File: src/rtl/palette_pkg.sv
// Shared types and helpers for the palette lookup block.
// Default widths match the VGA pixel path (4-bit index, 4-bit channels, 2 banks).
package palette_pkg;

  localparam int PAL_IDX_W = 4;
  localparam int PAL_CH_W  = 4;
  localparam int PAL_BANKS = 2;

  typedef struct packed {
    logic [PAL_CH_W-1:0] r;
    logic [PAL_CH_W-1:0] g;
    logic [PAL_CH_W-1:0] b;
  } rgb_t;

  // Bank select width; a single-bank palette still carries a 1-bit select.
  function automatic int bk_w(input int banks);
    return (banks > 1) ? $clog2(banks) : 1;
  endfunction

  // Grey-ramp channel value for entry i, spread evenly across the channel range.
  function automatic int grey_level(input int i, input int idx_w, input int ch_w);
    return (i * ((1 << ch_w) - 1)) / ((1 << idx_w) - 1);
  endfunction

endpackage

File: src/rtl/palette_fade.sv
// Single-stage brightness scaler: each channel becomes (c * (level + 1)) >> CH_W.
// Only instantiated when PALETTE_FADE_EN is defined.
module palette_fade #(
  parameter int CH_W = 4,
  localparam int RGB_W = 3 * CH_W
) (
  input  logic             clk_i,
  input  logic             rst_ni,
  input  logic             valid_i,
  input  logic [RGB_W-1:0] rgb_i,
  input  logic [CH_W-1:0]  level_i,
  output logic             valid_o,
  output logic [RGB_W-1:0] rgb_o
);

  logic             valid_q;
  logic [RGB_W-1:0] rgb_q, rgb_d;

  function automatic logic [CH_W-1:0] scale(input logic [CH_W-1:0] c,
                                            input logic [CH_W-1:0] lvl);
    logic [2*CH_W-1:0] p;
    p = (2*CH_W)'(c) * ((2*CH_W)'(lvl) + (2*CH_W)'(1));
    return CH_W'(p >> CH_W);
  endfunction

  // Scale all three channels; blanked pixels stay black.
  always_comb begin
    rgb_d = '0;
    if (valid_i) begin
      rgb_d = {scale(rgb_i[3*CH_W-1:2*CH_W], level_i),
               scale(rgb_i[2*CH_W-1:CH_W],   level_i),
               scale(rgb_i[CH_W-1:0],        level_i)};
    end
  end

  // Output register; valid passes straight through one stage behind.
  always_ff @(posedge clk_i or negedge rst_ni) begin
    if (!rst_ni) begin
      valid_q <= 1'b0;
      rgb_q   <= '0;
    end else begin
      valid_q <= valid_i;
      rgb_q   <= rgb_d;
    end
  end

  assign valid_o = valid_q;
  assign rgb_o   = rgb_q;

endmodule

File: src/rtl/palette_lut.sv
// Multi-bank runtime-programmable colour palette with frame-aligned bank switching.
// Define PALETTE_FADE_EN to add the fade_level port and a brightness stage (latency 2).
module palette_lut
  import palette_pkg::*;
#(
  parameter int IDX_W = PAL_IDX_W,
  parameter int CH_W  = PAL_CH_W,
  parameter int BANKS = PAL_BANKS,
  localparam int BK_W  = bk_w(BANKS),
  localparam int DEPTH = 1 << IDX_W,
  localparam int RGB_W = 3 * CH_W
) (
  input  logic             clk,
  input  logic             reset_n,
  input  logic             pix_valid,
  input  logic [IDX_W-1:0] pix_index,
  input  logic             frame_start,
  input  logic             bank_req,
  input  logic [BK_W-1:0]  bank_req_sel,
  input  logic             wr_en,
  input  logic [BK_W-1:0]  wr_bank,
  input  logic [IDX_W-1:0] wr_addr,
  input  logic [RGB_W-1:0] wr_rgb,
`ifdef PALETTE_FADE_EN
  input  logic [CH_W-1:0]  fade_level,
`endif
  output logic             out_valid,
  output logic [CH_W-1:0]  red,
  output logic [CH_W-1:0]  green,
  output logic [CH_W-1:0]  blue,
  output logic [BK_W-1:0]  active_bank
);

  logic [RGB_W-1:0] pal_q [BANKS][DEPTH];
  logic [BK_W-1:0]  active_bank_q, pending_q;
  logic             s1_valid_q, s1_valid_d;
  logic [RGB_W-1:0] s1_rgb_q, s1_rgb_d;
  logic             wr_ok, req_ok;
  logic             out_v;
  logic [RGB_W-1:0] out_rgb;

  function automatic logic [RGB_W-1:0] grey_entry(input int i);
    logic [CH_W-1:0] c;
    c = CH_W'(grey_level(i, IDX_W, CH_W));
    return {c, c, c};
  endfunction

  // Selects naming a non-existent bank are dropped.
  assign wr_ok  = wr_en    && (32'(wr_bank)      < BANKS);
  assign req_ok = bank_req && (32'(bank_req_sel) < BANKS);

  // Palette storage: grey ramp on reset, single-entry writes afterwards.
  always_ff @(posedge clk or negedge reset_n) begin
    if (!reset_n) begin
      for (int b = 0; b < BANKS; b++) begin
        for (int i = 0; i < DEPTH; i++) begin
          pal_q[b][i] <= grey_entry(i);
        end
      end
    end else if (wr_ok) begin
      pal_q[wr_bank][wr_addr] <= wr_rgb;
    end
  end

  // Bank double-buffer: frame_start promotes the pending bank seen before this edge,
  // so a request in the same cycle only lands for the following frame.
  always_ff @(posedge clk or negedge reset_n) begin
    if (!reset_n) begin
      active_bank_q <= '0;
      pending_q     <= '0;
    end else begin
      if (frame_start) active_bank_q <= pending_q;
      if (req_ok)      pending_q     <= bank_req_sel;
    end
  end

  // Lookup reads the pre-write contents and the currently registered bank.
  always_comb begin
    s1_valid_d = pix_valid;
    s1_rgb_d   = '0;
    if (pix_valid) s1_rgb_d = pal_q[active_bank_q][pix_index];
  end

  // Stage-1 lookup register.
  always_ff @(posedge clk or negedge reset_n) begin
    if (!reset_n) begin
      s1_valid_q <= 1'b0;
      s1_rgb_q   <= '0;
    end else begin
      s1_valid_q <= s1_valid_d;
      s1_rgb_q   <= s1_rgb_d;
    end
  end

`ifdef PALETTE_FADE_EN
  palette_fade #(.CH_W(CH_W)) u_fade (
    .clk_i   (clk),
    .rst_ni  (reset_n),
    .valid_i (s1_valid_q),
    .rgb_i   (s1_rgb_q),
    .level_i (fade_level),
    .valid_o (out_v),
    .rgb_o   (out_rgb)
  );
`else
  assign out_v   = s1_valid_q;
  assign out_rgb = s1_rgb_q;
`endif

  assign out_valid   = out_v;
  assign red         = out_rgb[3*CH_W-1:2*CH_W];
  assign green       = out_rgb[2*CH_W-1:CH_W];
  assign blue        = out_rgb[CH_W-1:0];
  assign active_bank = active_bank_q;

endmodule

File: config.mk
export PLATFORM = ihp-sg13g2
export DESIGN_NAME = palette_lut
export DESIGN_NICKNAME = d
export VERILOG_FILES = /design/src/rtl/palette_pkg.sv /design/src/rtl/palette_fade.sv /design/src/rtl/palette_lut.sv
export SDC_FILE = /design/constraint.sdc
export NUM_CORES = 1
export LEC_CHECK = 0
export ABC_AREA = 1
export BUFFER_PORTS_ARGS = -buffer_cell sg13g2_buf_2
export CORE_MARGIN = 20
export CORE_UTILIZATION = 50
export CTS_BUF_LIST = sg13g2_buf_8
export CTS_CLUSTER_DIAMETER = 120
export CTS_CLUSTER_SIZE = 4
export DETAILED_ROUTE_END_ITERATION = 12
export GPL_TIMING_DRIVEN = 0
export HOLD_SLACK_MARGIN = 0.06
export PLACE_DENSITY = 0.75
export SYNTH_ARGS = -nofsm -noshare
export SYNTH_HDL_FRONTEND = slang
export SYNTH_SLANG_ARGS = --single-unit
File: constraint.sdc
create_clock -name clk -period 1.33 [get_ports clk]
set_input_delay 0.133 -clock clk [delete_from_list [all_inputs] [get_ports clk]]
set_output_delay 0.133 -clock clk [all_outputs]
set_load 0.01 [all_outputs]
==> results of run 1 <==
## registers in the layout (all words and copies together), names as in the netlist
| register | count |
|---|---|
| active_bank | 1 |
| pal_q | 384 |
| out_valid | 1 |
| out_rgb | 12 |
| pending_q | 1 |
## layer usage
layer   vias to the layer above  wire length, um  global-route usage [%]
Metal1                     8624                -                       -
Metal2                     9712            47700                    35.7
Metal3                     2135            52600                    25.2
Metal4                      254            20100                    4.08
Metal5                        -             3490                   0.834
## placed cells by master (no fill, tap or decap)
master           n
nor2_2          14
o21ai_1        437
nand2b_2         8
nor3_2           6
nand3_1        249
nand2_1        609
buf_1          227
nand2b_1        86
a21oi_2         22
nand3b_1        13
nor2b_2          4
a21oi_1         56
nor3_1           2
inv_4            2
dfrbpq_2         1
buf_16          39
buf_4          103
buf_2           84
nor2_1          20
nor2b_1          5
nor4_2           2
inv_2            8
mux2_1           1
buf_8          182
dfrbpq_1       398
inv_8            1
inv_1           69
dlygate4sd3_1   16
nand2_2         28
## final cells by class
class | count | area (um^2)
plain buffers | 223 | 3870
clock buffers | 129 | 3040
clock inverters | 1 | 5.44
fillers | 3599 | 29000
inverters | 79 | 468
multi-input cells | 1562 | 13400
flip-flops and latches | 399 | 19500
repair buffers | 299 | 3310
## logic make-up (layout without fill, tap and decap cells)
family          Yosys count  in the layout  share of synthesized area (%)
compound gates          515            515                           12.8
simple gates           1046           1046                           23.1
buf+inv                 302            731                           10.9
flops                   399            399                           53.1
mux                       1              1                         0.0493
## synthesized netlist by cell type (13+ instances only)
cell,number
nand2_1,624
buf_2,50
buf_4,93
nand2_2,13
o21ai_1,437
buf_8,43
nand2b_1,86
dfrbpq_1,399
nand3b_1,13
inv_1,71
nand3_1,249
buf_1,25
a21oi_1,68
nor2_1,25
## per-stage QoR
step | power [mW] | TNS, ns | utilization [%]
after global routing | 36.5 | -1.66 | 60.1
final | 35.8 | -1.56 | 60.1
after CTS | 35.2 | -1.33 | 59.7
after floorplan | 22.1 | 0 | -
after global placement | 23.8 | -1470.85 | 50.9
after detailed placement | 24.0 | -57.68 | 53.3
## path summary, 6_finish.rpt
| check | cells after the start | start | slack, ns | end |
|---|---|---|---|---|
| worst max-delay path | 12 | active_bank | -0.20 | out_rgb[9] |
| worst min-delay path | 3 | wr_rgb[11] | 0.15 | pal_q[215] |
| worst max register to register | 12 | active_bank | -0.20 | out_rgb[9] |
| worst min register to register | 2 | pending_q | 0.28 | active_bank |
| max in group asynchronous | 6 | reset_n | 0.03 | pal_q[22] |
| min in group asynchronous | 3 | reset_n | 0.51 | pal_q[278] |
## worst max-delay path, cell delays in order (launching register included)
cell and delay [ns]:
dfrbpq_2 0.23, buf_8 0.11, buf_16 0.08, buf_16 0.07
buf_16 0.07, buf_16 0.07, nand2b_1 0.04, nand3b_1 0.12
nand3_1 0.13, nand3_1 0.19, nand3_1 0.11, nand2_1 0.08
nor2b_2 0.09
## what timing repair did
item                                   4_1_cts  5_1_grt
endpoints found under the hold margin       77        0
setup endpoints to repair                   13       34
pin swaps                                   54       43
hold buffers                                16        0
gates resized for setup                    170       35
setup buffers                               19        5
## report_power, final
| group | internal (mW) | switching [mW] |
|---|---|---|
| Sequential | 19.1 | 0.847 |
| Clock | 7.06 | 3.98 |
| Combinational | 1.98 | 2.86 |
| Total | 28.1 | 7.69 |
==> summary.md, run 1 <==
| Metric | Value |
|---|---|
| RSZ-0062 raised after global routing | `true` |
| Setup violations, final | `14` |
| Skew final | `0.0145 ns` |
| Outcome | `complete, but fails checks` |
| Syn Nets | `2,291` |
| Design area | `~0.044 mm^2` |
| CTS H-tree depth | `4` |
| Worst-path clk slew | `0.03 ns` |
| Worst hold slack | `0.155 ns` |
| HP Class | `in2reg` |
| N_diodes | `0` |
| DRC viols | `0` |
| Vias | `a little over 20,000` |
| Die area | `around 0.097 mm^2` |
| Setup crit end kind | `register` |
| I/O pins | `42` |
| DP Area | `slightly below 0.04 mm^2` |
| Max Transition Viols Final | `0` |
| DIE HEIGHT | `approximately 310 um` |
| Max-fanout violation count | `1` |
| Final cell count without fillers | `2,692` |
| Slew @ Worst Pin | `0.559 ns` |
| Antenna viol nets, final | `0` |
| Via density | `7.70` |
| Tap Count | `0` |
| Gpl congestion | `roughly 0.6` |
| Static leakage | `2170 nW` |
| CTS tree | `done` |
| Top FF cell, synth | `dfrbpq_1` |
| GRT Util Overall | `16.1%` |
| Starting Density | `between 50% and 60%` |
| Synth area leader | `dfrbpq_1` |
| YS warnings | `1` |
| Port bufs | `21` |
| Setup slack after layout | `-0.197 ns` |
| Synthesis-stage register bit count | `~400` |
| Detailed Route WL | `124,000 um` |
| Clk buf depth | `3` |
| Num CTS Buffers | `117` |
| Min cycle time layout | `1.53 ns` |
| Syn Std Cell Area | `between 0.03 and 0.04 mm^2` |
| Core region area | `0.0727 mm^2` |
| Root buf cell | `buf_8` |
| PwrDens | `820 mW/mm^2` |
| Synth unique cells | `27` |
| Worst Path Max Fanout | `6` |
| # Max-Cap Violations | `0` |
| Detail Placement HPWL | `just over 90,000 um` |
| Post-synthesis cell count | `2,263` |
| Worst EP required | `1.55 ns` |
| Inst Count DP | `around 2,500` |
| Fmax | `655 MHz` |
| Clock sink count | `399` |
| First DRT Iteration DRCs | `2,837` |
| Share of cells above drive strength 1 | `18.7%` |
| Worst VDD drop | `21,600 uV` |
| Die X-Extent | `just over 300 um` |
| CP startpoint kind | `register` |
| Critical path class | `reg2reg` |
| Nets | `2,709` |
| Total gr overflow | `0` |
| Crit path arrival time | `1.75 ns` |
| Sequential share of the synthesized area | `53.1%` |
| Top post-synthesis cells by area | `dfrbpq_1 53%, nand2_1 12%, o21ai_1 11%` |
| Synth-to-Final Area Change | `18.6%` |
| Final Hold Fails | `0` |
| DRT Pass-1 Iters | `5` |
| Tcrit/Tclk final | `115%` |
| Post-synth top area share | `approximately 53%` |
| Std cell rows | `between 70 and 80` |
| Mean Syn Cell Area | `16.3 um^2` |
| Wirelength per Cell | `46.0 um` |
| Max_slew headroom | `77.7%` |
| Vias in the first global route | `18,900` |
| Largest net degree at the start of global routing | `17` |
| Initial antenna violation count | `0` |
| Clk Latency, worst-skew pair | `0.37 ns` |
| Worst slack, placed | `-1.32 ns` |
| First-pass GRT wire length | `169,000 um` |
| Failing checks | `fanout limit, setup timing` |
Note: power is estimated with default switching activity, not from simulation.
==> run 2, diff against run 1 <==
--- a/config.mk
+++ b/config.mk
@@ -6,16 +6,18 @@
 export NUM_CORES = 1
 export LEC_CHECK = 0
 export ABC_AREA = 1
-export BUFFER_PORTS_ARGS = -buffer_cell sg13g2_buf_2
+export CORE_ASPECT_RATIO = 1.1
 export CORE_MARGIN = 20
 export CORE_UTILIZATION = 50
 export CTS_BUF_LIST = sg13g2_buf_8
 export CTS_CLUSTER_DIAMETER = 120
 export CTS_CLUSTER_SIZE = 4
 export DETAILED_ROUTE_END_ITERATION = 12
+export DONT_BUFFER_PORTS = 1
 export GPL_TIMING_DRIVEN = 0
 export HOLD_SLACK_MARGIN = 0.06
 export PLACE_DENSITY = 0.75
 export SYNTH_ARGS = -nofsm -noshare
 export SYNTH_HDL_FRONTEND = slang
+export SYNTH_HIERARCHICAL = 1
 export SYNTH_SLANG_ARGS = --single-unit
==> summary.md, run 2 <==
| Metric | Value |
|---|---|
| DRC viols | `0 (unchanged)` |
| R2R cell count | `12 (unchanged)` |
| P_sw | `7.38 mW (was 7.69 mW)` |
| Clk pwr share | `31.0% (was 30.8%)` |
| Comb pwr share | `12.9% (was 13.5%)` |
| Vias | `20,100 (was 20,700)` |
| Synth top cells by count | `624 x nand2_1, 437 x o21ai_1, 399 x dfrbpq_1, 249 x nand3_1, 93 x buf_4 (unchanged)` |
| Die X-Extent | `299 um (was 311 um)` |
| Die area | `0.0969 mm^2 (about the same)` |
| Metal3 wire len | `48,500 um (was 52,600 um)` |
| Most common cell after layout, fill and taps aside | `nand2_1 (unchanged)` |
| DIE HEIGHT | `325 um (was 311 um)` |
| First DRT Iteration DRCs | `2,674 (was 2,837)` |
| PwrDens | `822 mW/mm^2 (was 820 mW/mm^2)` |
| # Max-Cap Violations | `0 (unchanged)` |
| Worst slack, placed | `-1.27 ns (was -1.32 ns)` |
| Max_slew headroom | `60.6% (was 77.7%)` |
| Syn Nets | `2,291 (unchanged)` |
| Clock sink count | `399 (unchanged)` |
| Worst setup path start | `active_bank (unchanged)` |
| Inst Count DP | `2,433 (was 2,524)` |
| Simple-gate area share of the yosys netlist | `23.1% (unchanged)` |
| Total gr overflow | `0 (unchanged)` |
| Initial antenna violation count | `0 (unchanged)` |
| DP Area | `0.0380 mm^2 (was 0.0387 mm^2)` |
| Tcrit/Tclk final | `119% (was 115%)` |
| XOR/XNOR Fraction of Synth Area | `0% (unchanged)` |
| Syn Std Cell Area | `0.0368 mm^2 (unchanged)` |
| Most numerous cell in the Yosys netlist | `nand2_1 (unchanged)` |
| Crit path arrival time | `1.79 ns (was 1.75 ns)` |
| Min cycle time layout | `1.58 ns (was 1.53 ns)` |
| First-pass GRT wire length | `165,000 um (was 169,000 um)` |
| CTS H-tree depth | `4 (unchanged)` |
| HP Class | `in2async (was in2reg)` |
| N_diodes | `0 (unchanged)` |
| Static leakage | `2160 nW (was 2170 nW)` |
| Largest net degree at the start of global routing | `400 (was 17)` |
| Worst EP required | `1.54 ns (was 1.55 ns)` |
| GRT Util Overall | `15.7% (was 16.1%)` |
| Detailed Route WL | `120,000 um (was 124,000 um)` |
| YS warnings | `3 (was 1)` |
| CP startpoint kind | `register (unchanged)` |
| DRT Pass-1 Iters | `7 (was 5)` |
| Setup violations, final | `13 (was 14)` |
| Tap Count | `0 (unchanged)` |
| Worst-path clk slew | `0.03 ns (about the same)` |
| Setup slack after layout | `-0.254 ns (was -0.197 ns)` |
| Top post-synthesis cells by area | `dfrbpq_1 53%, nand2_1 12%, o21ai_1 11% (unchanged)` |
| Outcome | `complete, but fails checks (unchanged)` |
| Synthesis-stage register bit count | `399 (unchanged)` |
| Crit path capture | `out_rgb[10] (was out_rgb[9])` |
| Post-synth top area share | `53.1% (unchanged)` |
| Port bufs | `0 (was 21)` |
| Worst hold slack | `-0.00402 ns (was 0.155 ns)` |
| Starting Density | `51.0% (was 50.7%)` |
| Fmax | `632 MHz (was 655 MHz)` |
| Register area | `0.0195 mm^2 (unchanged)` |
| Top FF cell, synth | `dfrbpq_1 (unchanged)` |
| Gpl congestion | `0.587 (was 0.616)` |
| Int Pwr | `28.2 mW (was 28.1 mW)` |
| RSZ-0062 raised after global routing | `true (unchanged)` |
| Max Transition Viols Final | `0 (unchanged)` |
| Worst Path Max Fanout | `8 (was 6)` |
| Synth-to-Final Area Change | `17.5% (was 18.6%)` |
| I/O pins | `42 (unchanged)` |
| Critical path class | `reg2reg (unchanged)` |
| Reg with most FFs | `pal_q (unchanged)` |
| Part of the power in registers | `56.1% (was 55.7%)` |
| Multi-input gate area | `0.0134 mm^2 (about the same)` |
| Setup crit end kind | `register (unchanged)` |
| Most frequent cells in the layout | `614 x nand2_1, 437 x o21ai_1, 398 x dfrbpq_1, 249 x nand3_1, 184 x buf_8 (was 609 x nand2_1, 437 x o21ai_1, 398 x dfrbpq_1, 249 x nand3_1, 227 x buf_1)` |
| Mean Syn Cell Area | `16.3 um^2 (unchanged)` |
| Post-synthesis mux area share | `0.0493% (unchanged)` |
| WL Metal4 | `20,900 um (was 20,100 um)` |
| Wirelength per Cell | `45.7 um (was 46.0 um)` |
| Slew @ Worst Pin | `0.987 ns (was 0.559 ns)` |
| Final Hold Fails | `1 (was 0)` |
| Post-synthesis cell count | `2,263 (unchanged)` |
| Filler cells | `3,626 (was 3,599)` |
| Max-fanout violation count | `1 (unchanged)` |
| Sequential share of the synthesized area | `53.1% (unchanged)` |
| Failing checks | `hold timing, fanout limit, setup timing (was fanout limit, setup timing)` |
| Antenna viol nets, final | `0 (unchanged)` |
| Main combinational cell family by area after synthesis | `simple AND/OR/NAND/NOR gates (unchanged)` |
| Total power | `35.5 mW (was 35.8 mW)` |
| Metal2 wire length | `47,600 um (was 47,700 um)` |
| CTS tree | `done (unchanged)` |
| Worst VDD drop | `27,100 uV (was 21,600 uV)` |
| Via density | `7.68 (was 7.70)` |
| Root buf cell | `buf_8 (unchanged)` |
| Switch share | `20.8% (was 21.5%)` |
| Design area | `0.0432 mm^2 (was 0.0437 mm^2)` |
| Final cell count without fillers | `2,617 (was 2,692)` |
| Compound-cell area share of the yosys netlist | `12.8% (unchanged)` |
| R2R Path End | `out_rgb[10] (was out_rgb[9])` |
| Skew final | `0.0203 ns (was 0.0145 ns)` |
| Synth area leader | `dfrbpq_1 (unchanged)` |
| Core region area | `0.0722 mm^2 (was 0.0727 mm^2)` |
| Max FFs per register | `384 (unchanged)` |
| Std cell rows | `74 (was 71)` |
| Start of the worst register-to-register path | `active_bank (unchanged)` |
| Vias in the first global route | `18,500 (was 18,900)` |
| Detail Placement HPWL | `85,400 um (was 92,000 um)` |
| Clk Latency, worst-skew pair | `0.36 ns (was 0.37 ns)` |
| Synth unique cells | `27 (unchanged)` |
| Clk buf depth | `3 (unchanged)` |
| Fin util | `59.9% (was 60.1%)` |
| Share of cells above drive strength 1 | `18.2% (was 18.7%)` |
| Worst R2R Setup Slack | `-0.25 ns (was -0.20 ns)` |
| Num CTS Buffers | `117 (unchanged)` |
| Nets | `2,634 (was 2,709)` |
-- run 2: cell count changes in the layout (fill, tap and decap cells not counted), sizes merged --
| cell | previous run | this run |
|---|---|---|
| dlygate4sd3 | 16 | 23 |
| buf | 635 | 553 |
-- run 2: critical path, stage by stage, from the launching register on --
cell,delay (ns)
dfrbpq_2,0.23
buf_8,0.10
buf_16,0.07
buf_4,0.09
buf_8,0.10
buf_8,0.10
a21oi_1,0.08
o21ai_1,0.11
nand3_1,0.10
nand3_1,0.19
nand2_2,0.10
nor2_2,0.05
nor2_2,0.11
-- run 2: area by class of cell --
| class | instances | share of cell area [%] |
|---|---|---|
| Timing Repair Buffer | 224 | 6.65 |
| Sequential cell | 399 | 45.2 |
| Clock buffer | 129 | 7.04 |
| Buffer | 223 | 9.12 |
| Clock inverter | 1 | 0.0126 |
| Inverter | 79 | 1.08 |
| Multi-Input combinational cell | 1562 | 30.9 |
-- run 2: logic make-up (layout without fill, tap and decap cells) --
logic type             after synthesis  after routing
DFF                                399            399
muxes                                1              1
AOI/OAI and AO/OA                  515            515
buffers and inverters              302            656
and+or+nand+nor                   1046           1046
-- run 2: repair_timing --
action / 4_1_cts / 5_1_grt
setup buffers: 26 / 7
pin swaps: 51 / 37
hold endpoints to repair: 51 / 0
gates resized for setup: 172 / 31
hold buffers: 23 / 0
setup endpoints to repair: 13 / 35
-- run 2: power by group through the flow --
| stage | clock network [mW] | logic (mW) | registers, mW |
|---|---|---|---|
| after floorplan | 0 | 2.44 | 19.7 |
| after global placement | 0 | 3.43 | 19.9 |
| after detailed placement | 0 | 3.74 | 20.0 |
| after CTS | 10.8 | 4.30 | 19.9 |
| after global routing | 11.3 | 4.85 | 20.1 |
| final | 11.0 | 4.59 | 19.9 |
-- run 2: stage by stage --
| step | setup TNS (ns) | hold slack (ns) |
|---|---|---|
| final | -2.17 | -0.00402 |
| after global routing | -2.70 | 0.0637 |
| after CTS | -1.68 | 0.0736 |
| after detailed placement | -33.68 | 0.167 |
| after global placement | -2.66 | 0.167 |
| after floorplan | 0 | 0.165 |
-- run 2: per-layer routing --
| layer | global-route usage (%) | vias to the layer above | share of wire [%] |
|---|---|---|---|
| Metal1 | - | 8489 | - |
| Metal2 | 35.8 | 9452 | 40 |
| Metal3 | 23.3 | 1936 | 41 |
| Metal4 | 4.60 | 234 | 17 |
| Metal5 | 0.498 | - | 2.2 |
-- run 2: worst min path at each step --
stage / start / end / depth (start not counted)
floorplan: pix_valid / out_valid / 0
global placement: pix_valid / out_valid / 0
detailed placement: pix_valid / out_valid / 0
CTS: wr_rgb[1] / pal_q[109] / 2
global route: wr_rgb[1] / pal_q[97] / 2
finish: reset_n / pal_q[255] / 0
==> run 3, diff against run 2 <==
--- a/config.mk
+++ b/config.mk
@@ -17,7 +17,7 @@
 export GPL_TIMING_DRIVEN = 0
 export HOLD_SLACK_MARGIN = 0.06
 export PLACE_DENSITY = 0.75
+export RECOVER_POWER = 25
 export SYNTH_ARGS = -nofsm -noshare
 export SYNTH_HDL_FRONTEND = slang
-export SYNTH_HIERARCHICAL = 1
 export SYNTH_SLANG_ARGS = --single-unit
==> summary.md, run 3 (same netlist as run 1, synthesis figures left out) <==
| Metric | Value |
|---|---|
| Outcome | `complete, but fails checks (unchanged)` |
| Failing checks | `hold timing, fanout limit, setup timing (unchanged)` |
| First-pass GRT wire length | `165,000 um (unchanged)` |
| CTS tree | `done (unchanged)` |
| R2R cell count | `12 (unchanged)` |
| Antenna viol nets, final | `0 (unchanged)` |
| Die area | `0.0969 mm^2 (unchanged)` |
| Tcrit/Tclk final | `123% (was 119%)` |
| Worst R2R Setup Slack | `-0.30 ns (was -0.25 ns)` |
| Worst setup path start | `active_bank (unchanged)` |
| Most frequent cells in the layout | `615 x nand2_1, 437 x o21ai_1, 398 x dfrbpq_1, 249 x nand3_1, 182 x buf_8 (was 614 x nand2_1, 437 x o21ai_1, 398 x dfrbpq_1, 249 x nand3_1, 184 x buf_8)` |
| PwrDens | `823 mW/mm^2 (was 822 mW/mm^2)` |
| Tap Count | `0 (unchanged)` |
| Top delay family on crit path | `simple AND/OR/NAND/NOR gates (unchanged)` |
| Max_slew headroom | `54.8% (was 60.6%)` |
| Most common cell after layout, fill and taps aside | `nand2_1 (unchanged)` |
| Detailed Route WL | `120,000 um (about the same)` |
| Worst-path clk slew | `0.03 ns (about the same)` |
| Filler cells | `3,642 (was 3,626)` |
| Reg with most FFs | `pal_q (unchanged)` |
| # Max-Cap Violations | `0 (unchanged)` |
| Root buf cell | `buf_8 (unchanged)` |
| DRT Pass-1 Iters | `8 (was 7)` |
| Via density | `7.69 (was 7.68)` |
| Crit path cell chain | `buf_8 > buf_16 > buf_4 > buf_8 > buf_8 > a21oi_1 > o21ai_1 > nand3_1 > nand3_1 > nand2_2 > nor2_2 > nor2_2 (unchanged)` |
| Largest net degree at the start of global routing | `400 (unchanged)` |
| Setup slack after layout | `-0.300 ns (was -0.254 ns)` |
| Clk buf depth | `3 (unchanged)` |
| Wirelength per Cell | `45.7 um (about the same)` |
| Worst hold slack | `-0.00544 ns (was -0.00402 ns)` |
| Port bufs | `0 (unchanged)` |
| Slew @ Worst Pin | `1.13 ns (was 0.987 ns)` |
| Share of cells above drive strength 1 | `17.7% (was 18.2%)` |
| CP max stage delay | `0.23 ns (about the same)` |
| Synth-to-Final Area Change | `17.2% (was 17.5%)` |
| HP Class | `in2async (unchanged)` |
| Fmax | `614 MHz (was 632 MHz)` |
| Skew final | `0.0200 ns (was 0.0203 ns)` |
| Vias | `20,100 (about the same)` |
| Starting Density | `51.0% (unchanged)` |
| Setup crit end kind | `register (unchanged)` |
| Die X-Extent | `299 um (unchanged)` |
| Min cycle time layout | `1.63 ns (was 1.58 ns)` |
| Num CTS Buffers | `117 (unchanged)` |
| Clk Latency, worst-skew pair | `0.37 ns (was 0.36 ns)` |
| Max FFs per register | `384 (unchanged)` |
| Gpl congestion | `0.587 (unchanged)` |
| Max Transition Viols Final | `0 (unchanged)` |
| GRT Util Overall | `15.7% (unchanged)` |
| Total gr overflow | `0 (unchanged)` |
| CP startpoint kind | `register (unchanged)` |
| Final Hold Fails | `1 (unchanged)` |
| Worst EP required | `1.54 ns (about the same)` |
| DRC viols | `0 (unchanged)` |
| Nets | `2,634 (unchanged)` |
| Detail Placement HPWL | `85,400 um (unchanged)` |
| I/O pins | `42 (unchanged)` |
| R2R Path End | `out_rgb[10] (unchanged)` |
| Critical path class | `reg2reg (unchanged)` |
| Worst Path Max Fanout | `8 (unchanged)` |
| DIE HEIGHT | `325 um (unchanged)` |
| Setup violations, final | `34 (was 13)` |
| Total power | `35.5 mW (about the same)` |
| Clock sink count | `399 (unchanged)` |
| CP bufs+invs | `5 (unchanged)` |
| Inst Count DP | `2,433 (unchanged)` |
| Final cell count without fillers | `2,618 (was 2,617)` |
| Worst path most repeated cell | `buf_8 (unchanged)` |
| Max-fanout violation count | `1 (unchanged)` |
| CTS H-tree depth | `4 (unchanged)` |
| Start of the worst register-to-register path | `active_bank (unchanged)` |
| Core region area | `0.0722 mm^2 (unchanged)` |
| Initial antenna violation count | `0 (unchanged)` |
| First DRT Iteration DRCs | `2,522 (was 2,674)` |
| Slowest cell on crit path | `dfrbpq_2 (unchanged)` |
| Std cell rows | `74 (unchanged)` |
| Crit path arrival time | `1.84 ns (was 1.79 ns)` |
| RSZ-0062 raised after global routing | `true (unchanged)` |
| Vias in the first global route | `18,500 (unchanged)` |
| Static leakage | `2160 nW (about the same)` |
| Fin util | `59.7% (was 59.9%)` |
| Worst VDD drop | `27,200 uV (was 27,100 uV)` |
[run 3: changes by cell type in the layout (fill, tap and decap cells not counted), sizes merged]
cell / delta
antennanp: +1
[run 3: where the power goes]
group | internal (mW) | switching, mW
combinational | 1.98 | 2.60
clock | 7.06 | 3.96
sequential | 19.1 | 0.823
[run 3: area by class of cell]
class / count / area [um^2] / share of cell area (%)
inverters: 79 / 466 / 1.08
multi-input cells: 1562 / 13400 / 30.9
clock inverters: 1 / 5.44 / 0.0126
flip-flops and latches: 399 / 19500 / 45.3
repair buffers: 224 / 2880 / 6.66
plain buffers: 223 / 3860 / 8.95
diodes: 1 / 5.44 / 0.0126
clock buffers: 129 / 3040 / 7.05
[run 3: metrics by stage]
step | setup WS, ns | cell area (um^2) | setup TNS [ns]
after global placement | -0.221 | 36800 | -2.66
after detailed placement | -1.27 | 38000 | -33.68
after CTS | -0.192 | 43000 | -1.68
after floorplan | 0.341 | 36800 | 0
after global routing | -0.288 | 43200 | -3.84
final | -0.300 | 43200 | -3.32
[run 3: repair_timing]
item                                    CTS  global route
gates resized for setup                 172            31
pin swaps                                51            37
hold buffers                             23             0
setup buffers                            26             7
endpoints found under the hold margin    51             0
endpoints found under the setup margin   13            35
[run 3: how the worst max path moves through the flow]
stage | slack, ns | endpoint | cells past startpoint
after CTS | -0.19 | out_rgb[6] | 12
after detailed placement | -1.27 | out_rgb[4] | 14
final | -0.30 | out_rgb[10] | 12
after global placement | -0.22 | out_rgb[3] | 8
after global routing | -0.29 | out_rgb[10] | 12
after floorplan | 0.34 | out_rgb[1] | 8
[run 3: layer usage]
metal	track usage [%]	vias to the layer above	wire length, um
Metal2	35.8	9495	47800
Metal3	23.3	1909	48400
Metal1	-	8491	-
Metal5	0.498	-	2790
Metal4	4.60	237	20600
